## src/rtl/cm148_req_encoder.sv

```systemverilog
// cm148_req_encoder: synchronized falling-edge request capture with fixed-priority or round-robin
// 8-to-3 encoding, one code per valid/ready transfer
module cm148_req_encoder #(
  parameter int SYNC_STAGES = 2,
  parameter bit RR = 1'b0
) (
  input  logic       clk,
  input  logic       rst_n,
  input  logic [7:0] req_n,
  input  logic       en_n,
  input  logic       out_ready,
  output logic [2:0] code,
  output logic       out_valid,
  output logic       gs_n,
  output logic       ovf
);
  typedef enum logic {IDLE, PRESENT} state_t;
  state_t state, state_next;
  logic [SYNC_STAGES-1:0][7:0] sync;
  logic [7:0] sd, fall, pend, pend_next, clr;
  logic [2:0] last, sel, idx;
  logic hs, load;
  always_ff @(posedge clk or negedge rst_n)
    if (!rst_n) begin
      sync <= '1;
      sd <= '1;
    end else begin
      sync <= {sync[SYNC_STAGES-2:0], req_n};
      sd <= sync[SYNC_STAGES-1];
    end
  assign fall = ~sync[SYNC_STAGES-1] & sd;
  assign hs = state == PRESENT && out_ready;
  assign clr = hs ? 8'd1 << code : 8'd0;
  // a new edge on the bit being retired wins over the clear
  assign pend_next = (pend & ~clr) | fall;
  assign load = state == IDLE && !en_n && |pend;
  assign out_valid = state == PRESENT;
  always_comb begin
    state_next = load ? PRESENT : hs ? IDLE : state;
  end
  // later iterations overwrite earlier ones, so i = 0 is the highest-priority candidate
  always_comb begin
    sel = '0;
    idx = '0;
    for (int i = 7; i >= 0; i--) begin
      idx = RR ? 3'(last + 3'(i) + 3'd1) : 3'(7 - i);
      if (pend[idx]) sel = idx;
    end
  end
  always_ff @(posedge clk or negedge rst_n)
    if (!rst_n) begin
      state <= IDLE;
      pend <= '0;
      gs_n <= 1'b1;
      ovf <= 1'b0;
      code <= '0;
      last <= 3'd7;
    end else begin
      state <= state_next;
      pend <= pend_next;
      gs_n <= ~|pend_next;
      ovf <= |(fall & pend & ~clr);
      if (load) code <= sel;
      if (hs) last <= code;
    end
endmodule
```

## config.mk

```make
export PLATFORM = ihp-sg13g2
export DESIGN_NAME = cm148_req_encoder
export DESIGN_NICKNAME = d
export VERILOG_FILES = /design/src/rtl/cm148_req_encoder.sv
export SDC_FILE = /design/constraint.sdc
export NUM_CORES = 1
export LEC_CHECK = 0
export BUFFER_PORTS_ARGS = -buffer_cell sg13g2_buf_2
export CORE_ASPECT_RATIO = 1.25
export CORE_MARGIN = 20
export CORE_UTILIZATION = 35
export CTS_BUF_LIST = sg13g2_buf_4 sg13g2_buf_8
export DETAILED_ROUTE_END_ITERATION = 7
export SKIP_LAST_GASP = 1
export SYNTH_ARGS = -nofsm -noshare
export SYNTH_HDL_FRONTEND = slang
export SYNTH_SLANG_ARGS = --single-unit
```

## constraint.sdc

```tcl
create_clock -name clk -period 1.2 [get_ports clk]
set_clock_uncertainty 0.1 [all_clocks]
set_input_delay 0.36 -clock clk [delete_from_list [all_inputs] [get_ports clk]]
set_output_delay 0.36 -clock clk [all_outputs]
set_load 0.02 [all_outputs]
```

## ihp-sg13g2_excerpts/config.mk

```make
# Excerpt of ihp-sg13g2/config.mk
# A value set with ?= is a default, which the design's own settings replace.
export DONT_USE_CELLS += \
sg13g2_lgcp_1 \
sg13g2_sighold \
sg13g2_slgcp_1 \
sg13g2_dfrbp_2
export IO_PLACER_V ?= Metal2
export IO_PLACER_H ?= Metal3
export MIN_ROUTING_LAYER    ?= Metal2
export MAX_ROUTING_LAYER    ?= Metal5
```

## ihp-sg13g2_excerpts/tech.lef

```lef
# Excerpt of ihp-sg13g2/lef/sg13g2_tech.lef
LAYER Metal1
  TYPE ROUTING ;
  DIRECTION HORIZONTAL ;
  PITCH 0.42 ;
  WIDTH 0.16 ;
END Metal1
LAYER Metal2
  TYPE ROUTING ;
  DIRECTION VERTICAL ;
  PITCH 0.48 ;
  WIDTH 0.20 ;
END Metal2
LAYER Metal3
  TYPE ROUTING ;
  DIRECTION HORIZONTAL ;
  PITCH 0.42 ;
  WIDTH 0.20 ;
END Metal3
LAYER Metal4
  TYPE ROUTING ;
  DIRECTION VERTICAL ;
  PITCH 0.48 ;
  WIDTH 0.20 ;
END Metal4
LAYER Metal5
  TYPE ROUTING ;
  DIRECTION HORIZONTAL ;
  PITCH 0.42 ;
  WIDTH 0.20 ;
END Metal5
# Excerpt of ihp-sg13g2/lef/sg13g2_stdcell.lef
SITE CoreSite
  CLASS CORE ;
  SIZE 0.48 BY 3.78 ;
END CoreSite
```

## ihp-sg13g2_excerpts/setRC.tcl

```tcl
# Excerpt of ihp-sg13g2/setRC.tcl
# kohm/um and pF/um, for estimates until the routed wires are extracted.
set_layer_rc -layer Metal2 -resistance 2.53519E-03 -capacitance 1.69121E-04
set_layer_rc -layer Metal3 -resistance 1.54329E-03 -capacitance 1.82832E-04
set_layer_rc -layer Metal4 -resistance 6.31424E-04 -capacitance 1.66454E-04
set_layer_rc -layer Metal5 -resistance 6.84051E-04 -capacitance 8.57431E-05
set_wire_rc -signal -resistance 2.07259E-03 -capacitance 1.73072E-04
set_wire_rc -clock -resistance 2.48603E-03 -capacitance 1.44812E-04
```

## ihp-sg13g2_excerpts/cells.lib

```liberty
/* An excerpt, not the whole library; the values are those that the flow read. It holds, for a
   selection of cell families, the type with the most total area after synthesis (run 1). It also
   covers part of the worst setup path after layout (run 1). Delay tables are given for some arcs of
   that path, cut to the rows and columns near its slews and loads. Further tables are examples,
   with their first few index points only. Other cells, attributes and tables are omitted. */
/* ihp-sg13g2/lib/sg13g2_stdcell_typ_1p20V_25C.lib */
library (sg13g2_stdcell_typ_1p20V_25C) {
  delay_model : table_lookup;
  capacitive_load_unit (1,pf);
  leakage_power_unit : "1pW";
  time_unit : "1ns";
  voltage_unit : "1V";
  nom_temperature : 25;
  nom_voltage : 1.2;
  operating_conditions (sg13g2_stdcell_typ_1p20V_25C) {
    process : 1;
    temperature : 25;
    voltage : 1.2;
  }
  power_lut_template (POWER_7x7ds1) {
    variable_1 : input_transition_time;
    variable_2 : total_output_net_capacitance;
  }
  lu_table_template (TIMING_DELAY_7x7ds1) {
    variable_1 : input_net_transition;
    variable_2 : total_output_net_capacitance;
  }
  power_lut_template (passive_POWER_7x1ds1) {
    variable_1 : input_transition_time;
  }
  cell (sg13g2_buf_4) {
    area : 14.5152;
    pin (X) {
      direction : "output";
      function : "A";
      timing () {
        related_pin : "A";
        timing_sense : positive_unate;
        timing_type : combinational;
        cell_fall (TIMING_DELAY_7x7ds1) {
          index_1 ("0.0186, 0.0966");
          index_2 ("0.001, 0.0936");
          values ( \
            "0.0624446, 0.126646", \
            "0.0998451, 0.165055" \
          );
        }
      }
    }
    pin (A) {
      direction : "input";
      capacitance : 0.00370215;
    }
  }
  cell (sg13g2_dfrbpq_1) {
    area : 48.9888;
    cell_leakage_power : 510.516;
    pin (Q) {
      direction : "output";
      function : "IQ";
    }
    pin (CLK) {
      direction : "input";
      capacitance : 0.00276968;
      internal_power () {
        rise_power (passive_POWER_7x1ds1) {
          index_1 ("0.0186, 0.0966, 0.174");
          values ( \
            "0.0110468, 0.0106605, 0.0106869" \
          );
        }
      }
    }
    pin (D) {
      direction : "input";
      capacitance : 0.00141962;
    }
    pin (RESET_B) {
      direction : "input";
      capacitance : 0.00508666;
    }
    ff (IQ,IQN) {
      clear : "RESET_B'";
      clocked_on : "CLK";
      next_state : "D";
    }
  }
  cell (sg13g2_dfrbpq_2) {
    area : 50.8032;
    pin (Q) {
      direction : "output";
      function : "IQ";
      timing () {
        related_pin : "CLK";
        timing_sense : non_unate;
        timing_type : rising_edge;
        cell_fall (TIMING_DELAY_7x7ds1) {
          index_1 ("0.0186, 0.0966");
          index_2 ("0.001, 0.0468");
          values ( \
            "0.166796, 0.229169", \
            "0.204373, 0.266674" \
          );
        }
      }
    }
    pin (CLK) {
      direction : "input";
      capacitance : 0.00277906;
    }
    pin (D) {
      direction : "input";
      capacitance : 0.00142328;
    }
    pin (RESET_B) {
      direction : "input";
      capacitance : 0.00513072;
    }
    ff (IQ,IQN) {
      clear : "RESET_B'";
      clocked_on : "CLK";
      next_state : "D";
    }
  }
  cell (sg13g2_inv_1) {
    area : 5.4432;
    cell_leakage_power : 63.0032;
    pin (Y) {
      direction : "output";
      function : "!(A)";
    }
    pin (A) {
      direction : "input";
      capacitance : 0.00286745;
    }
  }
  cell (sg13g2_nand2_1) {
    area : 7.2576;
    pin (Y) {
      direction : "output";
      function : "!(A*B)";
      timing () {
        related_pin : "A";
        timing_sense : negative_unate;
        timing_type : combinational;
        cell_fall (TIMING_DELAY_7x7ds1) {
          index_1 ("0.0966, 0.174");
          index_2 ("0.001, 0.0234");
          values ( \
            "0.0529312, 0.165599", \
            "0.0657727, 0.201198" \
          );
        }
      }
    }
    pin (A) {
      direction : "input";
      capacitance : 0.00288593;
    }
    pin (B) {
      direction : "input";
      capacitance : 0.00297812;
    }
  }
  cell (sg13g2_nand2b_1) {
    area : 9.072;
    cell_leakage_power : 128.618;
    pin (Y) {
      direction : "output";
      function : "!(!A_N*B)";
      internal_power () {
        related_pin : "B";
        rise_power (POWER_7x7ds1) {
          index_1 ("0.0186, 0.0966, 0.174");
          index_2 ("0.001, 0.0234");
          values ( \
            "0.00203708, 0.00218975", \
            "0.00189283, 0.00205823", \
            "0.00202284, 0.00199807" \
          );
        }
      }
    }
    pin (A_N) {
      direction : "input";
      capacitance : 0.00224218;
    }
    pin (B) {
      direction : "input";
      capacitance : 0.00302537;
    }
  }
  cell (sg13g2_nor2_1) {
    area : 7.2576;
    pin (Y) {
      direction : "output";
      function : "!(A+B)";
      timing () {
        related_pin : "A";
        timing_sense : negative_unate;
        timing_type : combinational;
        cell_fall (TIMING_DELAY_7x7ds1) {
          index_1 ("0.0966, 0.174");
          index_2 ("0.001, 0.0234");
          values ( \
            "0.0514367, 0.123247", \
            "0.0665129, 0.158645" \
          );
        }
      }
    }
    pin (A) {
      direction : "input";
      capacitance : 0.00304068;
    }
    pin (B) {
      direction : "input";
      capacitance : 0.00291906;
    }
  }
  cell (sg13g2_nor4_2) {
    area : 21.7728;
    pin (Y) {
      direction : "output";
      function : "!(A+B+C+D)";
      timing () {
        related_pin : "C";
        timing_sense : negative_unate;
        timing_type : combinational;
        cell_rise (TIMING_DELAY_7x7ds1) {
          index_1 ("0.0186, 0.0966");
          index_2 ("0.001, 0.0468");
          values ( \
            "0.0914896, 0.366506", \
            "0.115165, 0.392629" \
          );
        }
      }
    }
    pin (A) {
      direction : "input";
      capacitance : 0.00575888;
    }
    pin (B) {
      direction : "input";
      capacitance : 0.00571716;
    }
    pin (C) {
      direction : "input";
      capacitance : 0.00567206;
    }
    pin (D) {
      direction : "input";
      capacitance : 0.00553397;
    }
  }
  cell (sg13g2_o21ai_1) {
    area : 9.072;
    cell_leakage_power : 126.64;
    pin (Y) {
      direction : "output";
      function : "!((A1+A2)*B1)";
      timing () {
        related_pin : "A1";
        timing_sense : negative_unate;
        timing_type : combinational;
        cell_rise (TIMING_DELAY_7x7ds1) {
          index_1 ("0.0186, 0.0966");
          index_2 ("0.001, 0.0234");
          values ( \
            "0.0668415, 0.223627", \
            "0.0953483, 0.256032" \
          );
        }
      }
    }
    pin (A1) {
      direction : "input";
      capacitance : 0.00337155;
    }
    pin (A2) {
      direction : "input";
      capacitance : 0.0033406;
    }
    pin (B1) {
      direction : "input";
      capacitance : 0.00320963;
    }
  }
}
```

The excerpt's cells in the synthesized netlist (run 1) --
Cells by type:
- dfrbpq_1 | count 38, area of all instances 1861.6 um^2
- nand2b_1 | count 13, area of all instances 117.9 um^2
- o21ai_1 | count 11, area of all instances 99.8 um^2
- inv_1 | count 13, area of all instances 70.8 um^2
- nor4_2 | count 3, area of all instances 65.3 um^2
- nor2_1 | count 6, area of all instances 43.5 um^2
- nand2_1 | count 5, area of all instances 36.3 um^2
- other types (13) | count 28, area of all instances 302.9 um^2
- total | count 117, area of all instances 2598.1 um^2

Cell delays on the worst setup path of the routed design (run 1) --
Extracted parasitics: loads include the wires, and delays are computed at the effective capacitance, not at the whole load.
Launch: path kind reg-to-reg, clock arrival at the launching flip-flop 0.2142 ns
Arc by arc:
- dfrbpq_2 | arc CLK->Q, edge in and out rise->fall, input wire delay 0.0000 ns, slew at the input 0.0372 ns, fanout 4, output load 0.0159 pF, cell delay 0.1959 ns, arrival at the output 0.4101 ns
- nand3b_1 | arc A_N->Y, edge in and out fall->fall, input wire delay 0.0002 ns, slew at the input 0.0372 ns, fanout 1, output load 0.0058 pF, cell delay 0.1134 ns, arrival at the output 0.5237 ns
- buf_4 | arc A->X, edge in and out fall->fall, input wire delay 0.0001 ns, slew at the input 0.0740 ns, fanout 5, output load 0.0228 pF, cell delay 0.1042 ns, arrival at the output 0.6280 ns
- o21ai_1 | arc A1->Y, edge in and out fall->rise, input wire delay 0.0004 ns, slew at the input 0.0328 ns, fanout 2, output load 0.0131 pF, cell delay 0.1571 ns, arrival at the output 0.7855 ns
- nor2_1 | arc A->Y, edge in and out rise->fall, input wire delay 0.0002 ns, slew at the input 0.1614 ns, fanout 1, output load 0.0067 pF, cell delay 0.0866 ns, arrival at the output 0.8723 ns
- nor4_2 | arc C->Y, edge in and out fall->rise, input wire delay 0.0001 ns, slew at the input 0.0560 ns, fanout 1, output load 0.0074 pF, cell delay 0.1416 ns, arrival at the output 1.0140 ns
- nand2_1 | arc A->Y, edge in and out rise->fall, input wire delay 0.0001 ns, slew at the input 0.1241 ns, fanout 1, output load 0.0068 pF, cell delay 0.0887 ns, arrival at the output 1.1028 ns
End of the path: arrival 1.1028 ns, data required time 1.1964 ns, path slack 0.0935 ns

==> out/results.tsv, run 1 <==
metric	value	unit
outcome	complete, no violations	
via total after detailed routing	894	
std cell rows	24	
leakage power	258	nW
Synth Cell Area	2600	sq um
Post-Route Setup TNS	0	ns
leading cell type by number of instances after synthesis	dfrbpq_1	
# IOs	18	
Longest Clk Path Bufs	2	
crit path kind	reg2reg	
placed wire-length estimate after detailed placement	2.54	mm
maximum fanout count along the critical path	5	
fraction of the mapped netlist area in compound gates	6.91	%
beginning of the worst register-to-register path	code[2]$_DFFE_PN0P_	
number of maximum-capacitance constraint violations	0	
minimum hold slack	0.0916	ns
starting density of the core	37.3	%
source of the critical timing path	code[2]$_DFFE_PN0P_	
fin area	3060	sq um
clock root cell	buf_4	
Yosys cell types	20	
count of final hold-check violations	0	
start point of the worst hold path	sync[3]$_DFF_PN1_	
largest cells by area after synthesis	dfrbpq_1 (72%), nand2b_1 (4.5%), o21ai_1 (3.8%), inv_1 (2.7%), nor4_2 (2.5%)	
fraction of layout instances using a drive strength above 1	25.9	%
worst-margin pin slew	0.212	ns
Min-Delay Path Class	reg2reg	
die area	16000	sq um
Worst VDD drop	6760	uV
max-fanout violation count	0	
clock tree from TritonCTS	done	
main combinational cell family by area after synthesis	simple AND/OR/NAND/NOR gates	
Die Span Y	136	um
final clock period utilization by the worst path	92.2	%
xor/xnor cell area share of the yosys netlist	0	%
maximum level of the CTS H-tree	3	
Hold-fix buffers, CTS	0	
Slowest Stage Delay on Critical Path	0.20	ns
residual antenna-violating net count after detailed routing	0	
list of most frequent post-synthesis cells	dfrbpq_1 (38), inv_1 (13), nand2b_1 (13)	
Routability Congestion	0.489	
cell count after placement	143	
overall routed net length	3.47	mm
antenna violations before repair	0	
Clk pwr share	21.9	%
area of placed instances	2880	sq um
Data arrival, critical path	1.10	ns
combinational share of power	7.8	%
pin count of the biggest net entering global routing	9	
endpoint kind of the worst setup timing path	flop	
first-pass detailed-route iteration total	4	
count of buffers from port buffering	17	
wire length per cell	21.9	um
number of buffer and inverter instances along the worst setup path	1	
cell-internal power	2.10	mW
flops & latches, synth	38	
global-route total usage across every layer	3.23	%
total congestion overflow	0	
well-tap cell count	0	
via count of the first global-routing pass	914	
list of cells traversed by the critical path	nand3b_1, buf_4, o21ai_1, nor2_1, nor4_2, nand2_1	
final net count	170	
Rel. slew slack	91.6	%
Primary FF master, synth	dfrbpq_1	
Critical Path Start Type	flop	
Max Slew Vio Count	0	
DRC	0	
slowest cell on the critical path	dfrbpq_2	
register clock-pin slew on the reported worst setup and hold paths	0.04	ns
Vias/cell	5.66	
share of Yosys cell area claimed by the top area cell type	71.7	%
Final setup viols	0	
RSZ-0062 raised after global routing	yes	
number of standard cells in the layout, taps in and fillers out	158	
core area	6970	sq um
Switching Share	16.6	%
number of antenna cells inserted	0	
clk sinks	38	
number of DRC markers in iteration 0	21	
cell type with the highest aggregate area in the netlist	dfrbpq_1	
gate count of the mapped netlist	117	
mean cell area of the mapped netlist	22.2	sq um
switching power summed over all nets	0.418	mW
Cell Pwr Density	824	nW/um^2
maximum clock frequency	904	MHz
Worst R2R Setup Slack	0.09	ns
Post-Syn Nets	129	
Worst EP required	1.20	ns
Yosys warnings	1	
part of the total power dissipated in sequential elements	70.3	%
final period demand of the worst path	1.11	ns
P&R area growth vs syn	17.7	%
first-pass GRT wire length	5.42	mm
CTS buffer count	9	
area share of and/or/nand/nor cells after synthesis	17.0	%
share of the yosys chip area belonging to registers	71.7	%
proportion of synthesized area in mux cells	1.40	%
Horiz. Die Dim	117	um
category of cells accounting for the largest share of critical-path delay	simple AND/OR/NAND/NOR gates	
Clk Latency, worst-skew pair	0.22	ns
final core utilization	43.9	%
layer usage:
metal | routed length, um | global-route usage, %
Metal5 | 4 | 0
Metal3 | 1540 | 5.27
Metal4 | 18 | 0
Metal2 | 1900 | 8.04
sequential cells by signal (all words and copies together) (netlist names):
signal	cells
pend	8
code	3
sync	16
ovf	1
gs_n	1
sd	8
out_valid	1
power by group through the flow:
| stage | logic [mW] | registers (mW) | clock network [mW] |
|---|---|---|---|
| 6_report | 0.197 | 1.77 | 0.551 |
| 3_5_place_dp | 0.192 | 1.79 | 0 |
| 5_1_grt | 0.215 | 1.78 | 0.602 |
| 3_3_place_gp | 0.186 | 1.79 | 0 |
| 4_1_cts | 0.192 | 1.77 | 0.565 |
| 2_1_floorplan | 0.0953 | 1.79 | 0 |
final timing paths:
kind                            cells past startpoint                  end
worst max-delay path                                6        ovf$_DFF_PN0_
worst min-delay path                                0   sync[11]$_DFF_PN1_
worst max register to register                      6        ovf$_DFF_PN0_
worst min register to register                      0   sync[11]$_DFF_PN1_
max in group asynchronous                           2  code[2]$_DFFE_PN0P_
min in group asynchronous                           1      sd[7]$_DFF_PN1_
layout by cell type, fill, tap and decap left out:
master | Yosys | layout
nor2b_1 | 4 | 4
a22oi_1 | 2 | 2
a21oi_1 | 5 | 5
nand2_1 | 5 | 4
or4_1 | 1 | 1
buf_4 | 0 | 11
nor2_1 | 6 | 6
nor3_2 | 1 | 1
dfrbpq_1 | 38 | 36
buf_8 | 0 | 3
dfrbpq_2 | 0 | 2
nand3_1 | 3 | 3
o21ai_1 | 11 | 11
nand2b_1 | 13 | 13
inv_1 | 13 | 15
a21o_1 | 1 | 1
nand3b_1 | 1 | 1
buf_2 | 1 | 17
buf_1 | 0 | 9
or2_1 | 3 | 3
nand2_2 | 3 | 4
nor4_2 | 3 | 3
nor4_1 | 1 | 1
mux2_1 | 2 | 2
cell type report:
class / instances / area, sq um
Clock inverter: 2 / 10.9
Fill cell: 423 / 3910
Timing Repair Buffer: 31 / 319
Inverter: 13 / 70.8
Clock buffer: 9 / 131
Multi-Input combinational cell: 65 / 660
Sequential cell: 38 / 1870
kinds of logic (layout without fill, tap and decap cells):
family / count (synthesis) / count (layout)
AOI/OAI and AO/OA: 19 / 19
DFF: 38 / 38
buffers and inverters: 14 / 55
muxes: 2 / 2
and+or+nand+nor: 44 / 44
timing repair:
item	in CTS	in global routing
setup buffers	0	4
setup endpoints to repair	0	2
resized for setup	0	3
through the flow:
step / total power [mW] / worst slack [ns]
after global placement: 1.97 / -0.109
after detailed placement: 1.98 / -0.143
after global routing: 2.60 / -0.0137
after floorplan: 1.89 / 0.0477
after CTS: 2.53 / 0.0211
final: 2.52 / 0.0935
Power figures use the tool's default switching activity.
==> inputs of run 2 (changes only) <==
CORE_ASPECT_RATIO = not set   (was 1.25)
==> run 2 against run 1 <==
Effect of this change: final cell count fell by 1.9%; sequential share of layout area up 1.5 points; flip-flop and latch count stayed put; sequential power about the same; worst setup slack gained 0.0071 ns; global-route usage rose by 0.38 points; via count increased by 3.6%; utilization is 2.2 points lower; non-clock buffer count shrank 3; fmax up 0.64%; die area down 0.27%; final area fell by 2.5%; critical endpoint is now gs_n$_DFF_PN1_; largest cell class unchanged.
==> out/results.tsv, run 2 (same netlist as run 1, synthesis figures left out) <==
metric	value	unit
outcome	complete, no violations	
number of maximum-capacitance constraint violations	0	
final net count	167	
RSZ-0062 raised after global routing	no	
well-tap cell count	0	
DRC	0	
core area	7150	sq um
residual antenna-violating net count after detailed routing	0	
register clock-pin slew on the reported worst setup and hold paths	0.04	ns
first-pass detailed-route iteration total	6	
Longest Clk Path Bufs	2	
clock root cell	buf_4	
cell count after placement	144	
maximum clock frequency	910	MHz
max-fanout violation count	0	
worst-margin pin slew	0.223	ns
final period demand of the worst path	1.10	ns
Final setup viols	0	
die area	15900	sq um
Routability Congestion	0.500	
Horiz. Die Dim	126	um
Worst EP required	1.21	ns
total congestion overflow	0	
count of buffers from port buffering	17	
most common library cell in the layout ignoring fill and taps	dfrbpq_1	
count of final hold-check violations	0	
flip-flop count of the largest register, all copies and words added	16	
footprint of the multi-input gates	657	sq um
Min-Delay Path Class	reg2reg	
wire length per cell	23.9	um
post-route Metal2 wirelength	1.82	mm
crit path kind	reg2reg	
P&R area growth vs syn	14.7	%
minimum hold slack	0.0897	ns
CTS buffer count	9	
overall routed net length	3.71	mm
Final Power	2.51	mW
clock tree from TritonCTS	done	
Max Slew Vio Count	0	
maximum level of the CTS H-tree	3	
maximum fanout count along the critical path	5	
routed wl Metal3	1.65	mm
global-route total usage across every layer	3.61	%
std cell rows	22	
first-pass GRT wire length	5.98	mm
number of antenna cells inserted	0	
Die Span Y	126	um
placed wire-length estimate after detailed placement	2.68	mm
number of fillers in the final layout	428	
via total after detailed routing	926	
Worst VDD drop	5660	uV
storage element area	1860	sq um
number of DRC markers in iteration 0	57	
Vias/cell	5.97	
antenna violations before repair	0	
registers with the highest flip-flop counts	sync x16, pend x8, sd x8	
number of standard cells in the layout, taps in and fillers out	155	
# IOs	18	
largest register by flop count	sync	
Cell Pwr Density	841	nW/um^2
Rel. slew slack	91.1	%
via count of the first global-routing pass	1016	
Post CTS Setup Buffer Count	0	
Metal4 wirelength from detailed routing	242	um
area of placed instances	2840	sq um
Critical Path Start Type	flop	
commonest cells after routing, fill and taps aside	dfrbpq_1 (37), buf_2 (17), inv_1 (15), nand2b_1 (13)	
leakage power	277	nW
clk sinks	38	
endpoint kind of the worst setup timing path	flop	
fraction of layout instances using a drive strength above 1	23.2	%
final clock period utilization by the worst path	91.6	%
Clk Latency, worst-skew pair	0.22	ns
starting density of the core	36.4	%
pin count of the biggest net entering global routing	9	
Data arrival, critical path	1.11	ns
fin area	2980	sq um
run 2: cell count changes in the layout (fill, tap and decap cells not counted), sizes merged:
| cell | previous run | this run |
|---|---|---|
| buf | 40 | 37 |
run 2: final cells by class:
type                    count  share of cell area [%]
clock buffers               9                    4.38
clock inverters             2                   0.365
inverters                  13                    2.37
multi-input cells          65                    22.0
flip-flops and latches     38                    62.5
repair buffers             28                    8.34
run 2: report_power, final:
group | switching, mW | internal (mW)
Clock | 0.267 | 0.279
Combinational | 0.103 | 0.0809
Sequential | 0.0461 | 1.73
Total | 0.416 | 2.09
run 2: metrics by stage:
stage | setup TNS [ns] | util, % | worst slack, ns
2_1_floorplan | 0 | - | 0.0477
3_3_place_gp | -0.179 | 39.7 | -0.113
3_5_place_dp | -0.186 | 39.7 | -0.104
4_1_cts | 0 | 41.7 | 0.0614
5_1_grt | 0 | 41.7 | 0.0140
6_report | 0 | 41.7 | 0.101
run 2: worst max-delay path, cell delays in order, from the launching register on:
cell and delay, ns:
dfrbpq_1 0.21, nand3b_1 0.13, buf_4 0.11, o21ai_1 0.13, nand2_1 0.11, nor4_2 0.14
nand2_1 0.06
run 2: worst paths after layout:
check,start,end,slack (ns),depth (start not counted)
worst min-delay path,sync[4]$_DFF_PN1_,sync[12]$_DFF_PN1_,0.09,0
worst max register to register,code[2]$_DFFE_PN0P_,gs_n$_DFF_PN1_,0.10,6
min in group asynchronous,rst_n,sync[1]$_DFF_PN1_,0.26,1
max in group asynchronous,rst_n,ovf$_DFF_PN0_,0.45,2
worst max-delay path,code[2]$_DFFE_PN0P_,gs_n$_DFF_PN1_,0.10,6
worst min register to register,sync[4]$_DFF_PN1_,sync[12]$_DFF_PN1_,0.09,0
run 2: timing repair:
| action | 4_1_cts | 5_1_grt |
|---|---|---|
| gates resized for setup | 0 | 1 |
| endpoints found under the setup margin | 0 | 2 |
| hold buffers | 0 | 0 |
run 2: routing by layer:
metal	GRT usage (%)	vias to the layer above	share of wire (%)
Metal1	-	494	-
Metal2	8.62	390	49
Metal3	5.73	42	44
Metal4	0.511	0	6.5
Metal5	0	-	0
==> inputs of run 3 (changes only) <==
REMOVE_ABC_BUFFERS = 1   (was not set)
clock period = 0.9 ns   (was 1.2 ns; I/O delays follow)
==> run 3 against run 2 <==
Effect of this change: the run now ends with setup timing unresolved; total power up 38%; flip-flop and latch count stayed put; hold slack got worse by 0.037 ns; largest power group unchanged; critical endpoint unchanged.
==> out/results.tsv, run 3 (same netlist as run 1, synthesis figures left out) <==
metric	value	unit
Horiz. Die Dim	126	um
register clock-pin slew on the reported worst setup and hold paths	0.04	ns
flip-flop count of the largest register, all copies and words added	16	
maximum level of the CTS H-tree	3	
Data arrival, critical path	1.08	ns
wire length per cell	22.2	um
Switching Share	16.8	%
depth of the most critical reg-to-reg path	6	
beginning of the worst register-to-register path	code[2]$_DFFE_PN0P_	
placed wire-length estimate after detailed placement	2.89	mm
clock root cell	buf_4	
number of antenna cells inserted	0	
largest register by flop count	sync	
pin count of the biggest net entering global routing	9	
maximum fanout count along the critical path	5	
number of maximum-capacitance constraint violations	0	
via count of the first global-routing pass	1034	
Final setup viols	10	
residual antenna-violating net count after detailed routing	0	
number of standard cells in the layout, taps in and fillers out	173	
starting density of the core	36.4	%
outcome	finished with violations	
endpoint kind of the worst setup timing path	flop	
DRC	0	
P&R area growth vs syn	26.5	%
combinational share of power	10.8	%
first-pass GRT wire length	6.30	mm
WHS Path Cells	2	
core area	7150	sq um
destination of the worst hold path	sync[6]$_DFF_PN1_	
Worst EP required	0.90	ns
clock tree from TritonCTS	done	
first-pass detailed-route iteration total	4	
fin area	3290	sq um
fraction of layout instances using a drive strength above 1	28.9	%
std cell rows	22	
CTS buffer count	9	
failing checks	setup timing	
maximum clock frequency	932	MHz
switching power summed over all nets	0.582	mW
Die Span Y	126	um
area of placed instances	3000	sq um
Max Slew Vio Count	0	
Vias/cell	5.64	
Clk Latency, worst-skew pair	0.22	ns
number of DRC markers in iteration 0	57	
post-route worst setup slack	-0.173	ns
part of the total power dissipated in sequential elements	68.1	%
global-route total usage across every layer	3.69	%
cell count after placement	157	
Cell Pwr Density	1060	nW/um^2
Worst R2R Setup Slack	-0.17	ns
well-tap cell count	0	
final clock period utilization by the worst path	119	%
RSZ-0062 raised after global routing	yes	
commonest cells after routing, fill and taps aside	dfrbpq_1 (34), buf_1 (20), inv_1 (14), buf_2 (14), nand2b_1 (13)	
cell-internal power	2.89	mW
count of buffers from port buffering	17	
final period demand of the worst path	1.07	ns
max-fanout violation count	0	
Longest Clk Path Bufs	2	
Clk pwr share	21.1	%
leakage power	261	nW
total congestion overflow	0	
Critical Path Start Type	flop	
Min-Delay Path Class	in2reg	
final net count	185	
RR Endpoint	gs_n$_DFF_PN1_	
clk sinks	38	
Routability Congestion	0.503	
worst-margin pin slew	0.201	ns
registers with the highest flip-flop counts	sync x16, pend x8, sd x8	
die area	15900	sq um
number of fillers in the final layout	418	
Worst VDD drop	7790	uV
Rel. slew slack	92.0	%
most common library cell in the layout ignoring fill and taps	dfrbpq_1	
overall routed net length	3.84	mm
count of final hold-check violations	0	
# IOs	18	
start point of the worst hold path	req_n[6]	
crit path kind	reg2reg	
via total after detailed routing	976	
antenna violations before repair	0	
==> run 3: cell types whose count changed in the layout (fill, tap and decap cells not counted), moves of 3 or more <==
| cell | change |
|---|---|
| buf_1 | +11 |
| buf_8 | +9 |
| buf_2 | -3 |
| dfrbpq_1 | -3 |
| dfrbpq_2 | +3 |
==> run 3: worst max path at each step <==
stage	end	start	depth (start not counted)
5_1_grt	gs_n$_DFF_PN1_	code[2]$_DFFE_PN0P_	6
6_report	gs_n$_DFF_PN1_	code[2]$_DFFE_PN0P_	6
3_5_place_dp	gs_n$_DFF_PN1_	out_ready	7
2_1_floorplan	gs_n$_DFF_PN1_	out_valid$_DFFE_PN0P_	5
4_1_cts	gs_n$_DFF_PN1_	code[2]$_DFFE_PN0P_	6
3_3_place_gp	gs_n$_DFF_PN1_	out_ready	7
==> run 3: power by group through the flow <==
stage               Clock (mW)  Sequential (mW)  Combinational [mW]
floorplan                    0             2.39               0.127
global placement             0             2.37               0.295
detailed placement           0             2.37               0.304
CTS                      0.762             2.35               0.350
global route             0.824             2.37               0.410
finish                   0.732             2.36               0.375
==> run 3: metal layers <==
layer	up-vias	track usage, %	wire length (um)
Metal1	528	-	-
Metal2	427	9.31	2070
Metal3	21	5.88	1670
Metal4	0	0	100
Metal5	-	0	0
==> run 3: layout make-up <==
cell class | count | area [sq um] | area share, %
Clock inverter | 2 | 10.9 | 0.331
Clock buffer | 9 | 131 | 3.98
Multi-Input combinational cell | 65 | 675 | 20.5
Timing Repair Buffer | 46 | 528 | 16.1
Inverter | 13 | 72.6 | 2.21
Sequential cell | 38 | 1870 | 56.9
==> run 3: critical path, cell delays in order (launching register included) <==
cell      delay, ns
dfrbpq_2       0.19
nand3_1        0.08
buf_4          0.10
o21ai_1        0.15
nand2_2        0.09
nor4_2         0.18
nand2_1        0.07
==> run 3: timing repair <==
action	in CTS	in global routing
gates resized for setup	9	5
hold buffers	0	0
hold endpoints to repair	0	0
pin swaps	7	3
gates cloned	0	0
setup buffers	4	1
setup endpoints to repair	17	13
==> run 3: stage by stage <==
| stage | hold slack, ns | setup TNS [ns] | power, mW | utilization (%) | setup slack, ns |
|---|---|---|---|---|---|
| 3_3_place_gp | 0.0837 | -1.42 | 2.66 | 42.1 | -0.320 |
| 6_report | 0.0523 | -0.767 | 3.47 | 46.0 | -0.173 |
| 4_1_cts | 0.0426 | -0.876 | 3.46 | 45.4 | -0.181 |
| 5_1_grt | 0.0303 | -1.45 | 3.60 | 46.0 | -0.230 |
| 3_5_place_dp | 0.0842 | -1.58 | 2.68 | 42.1 | -0.339 |
| 2_1_floorplan | 0.0836 | -0.677 | 2.52 | - | -0.191 |
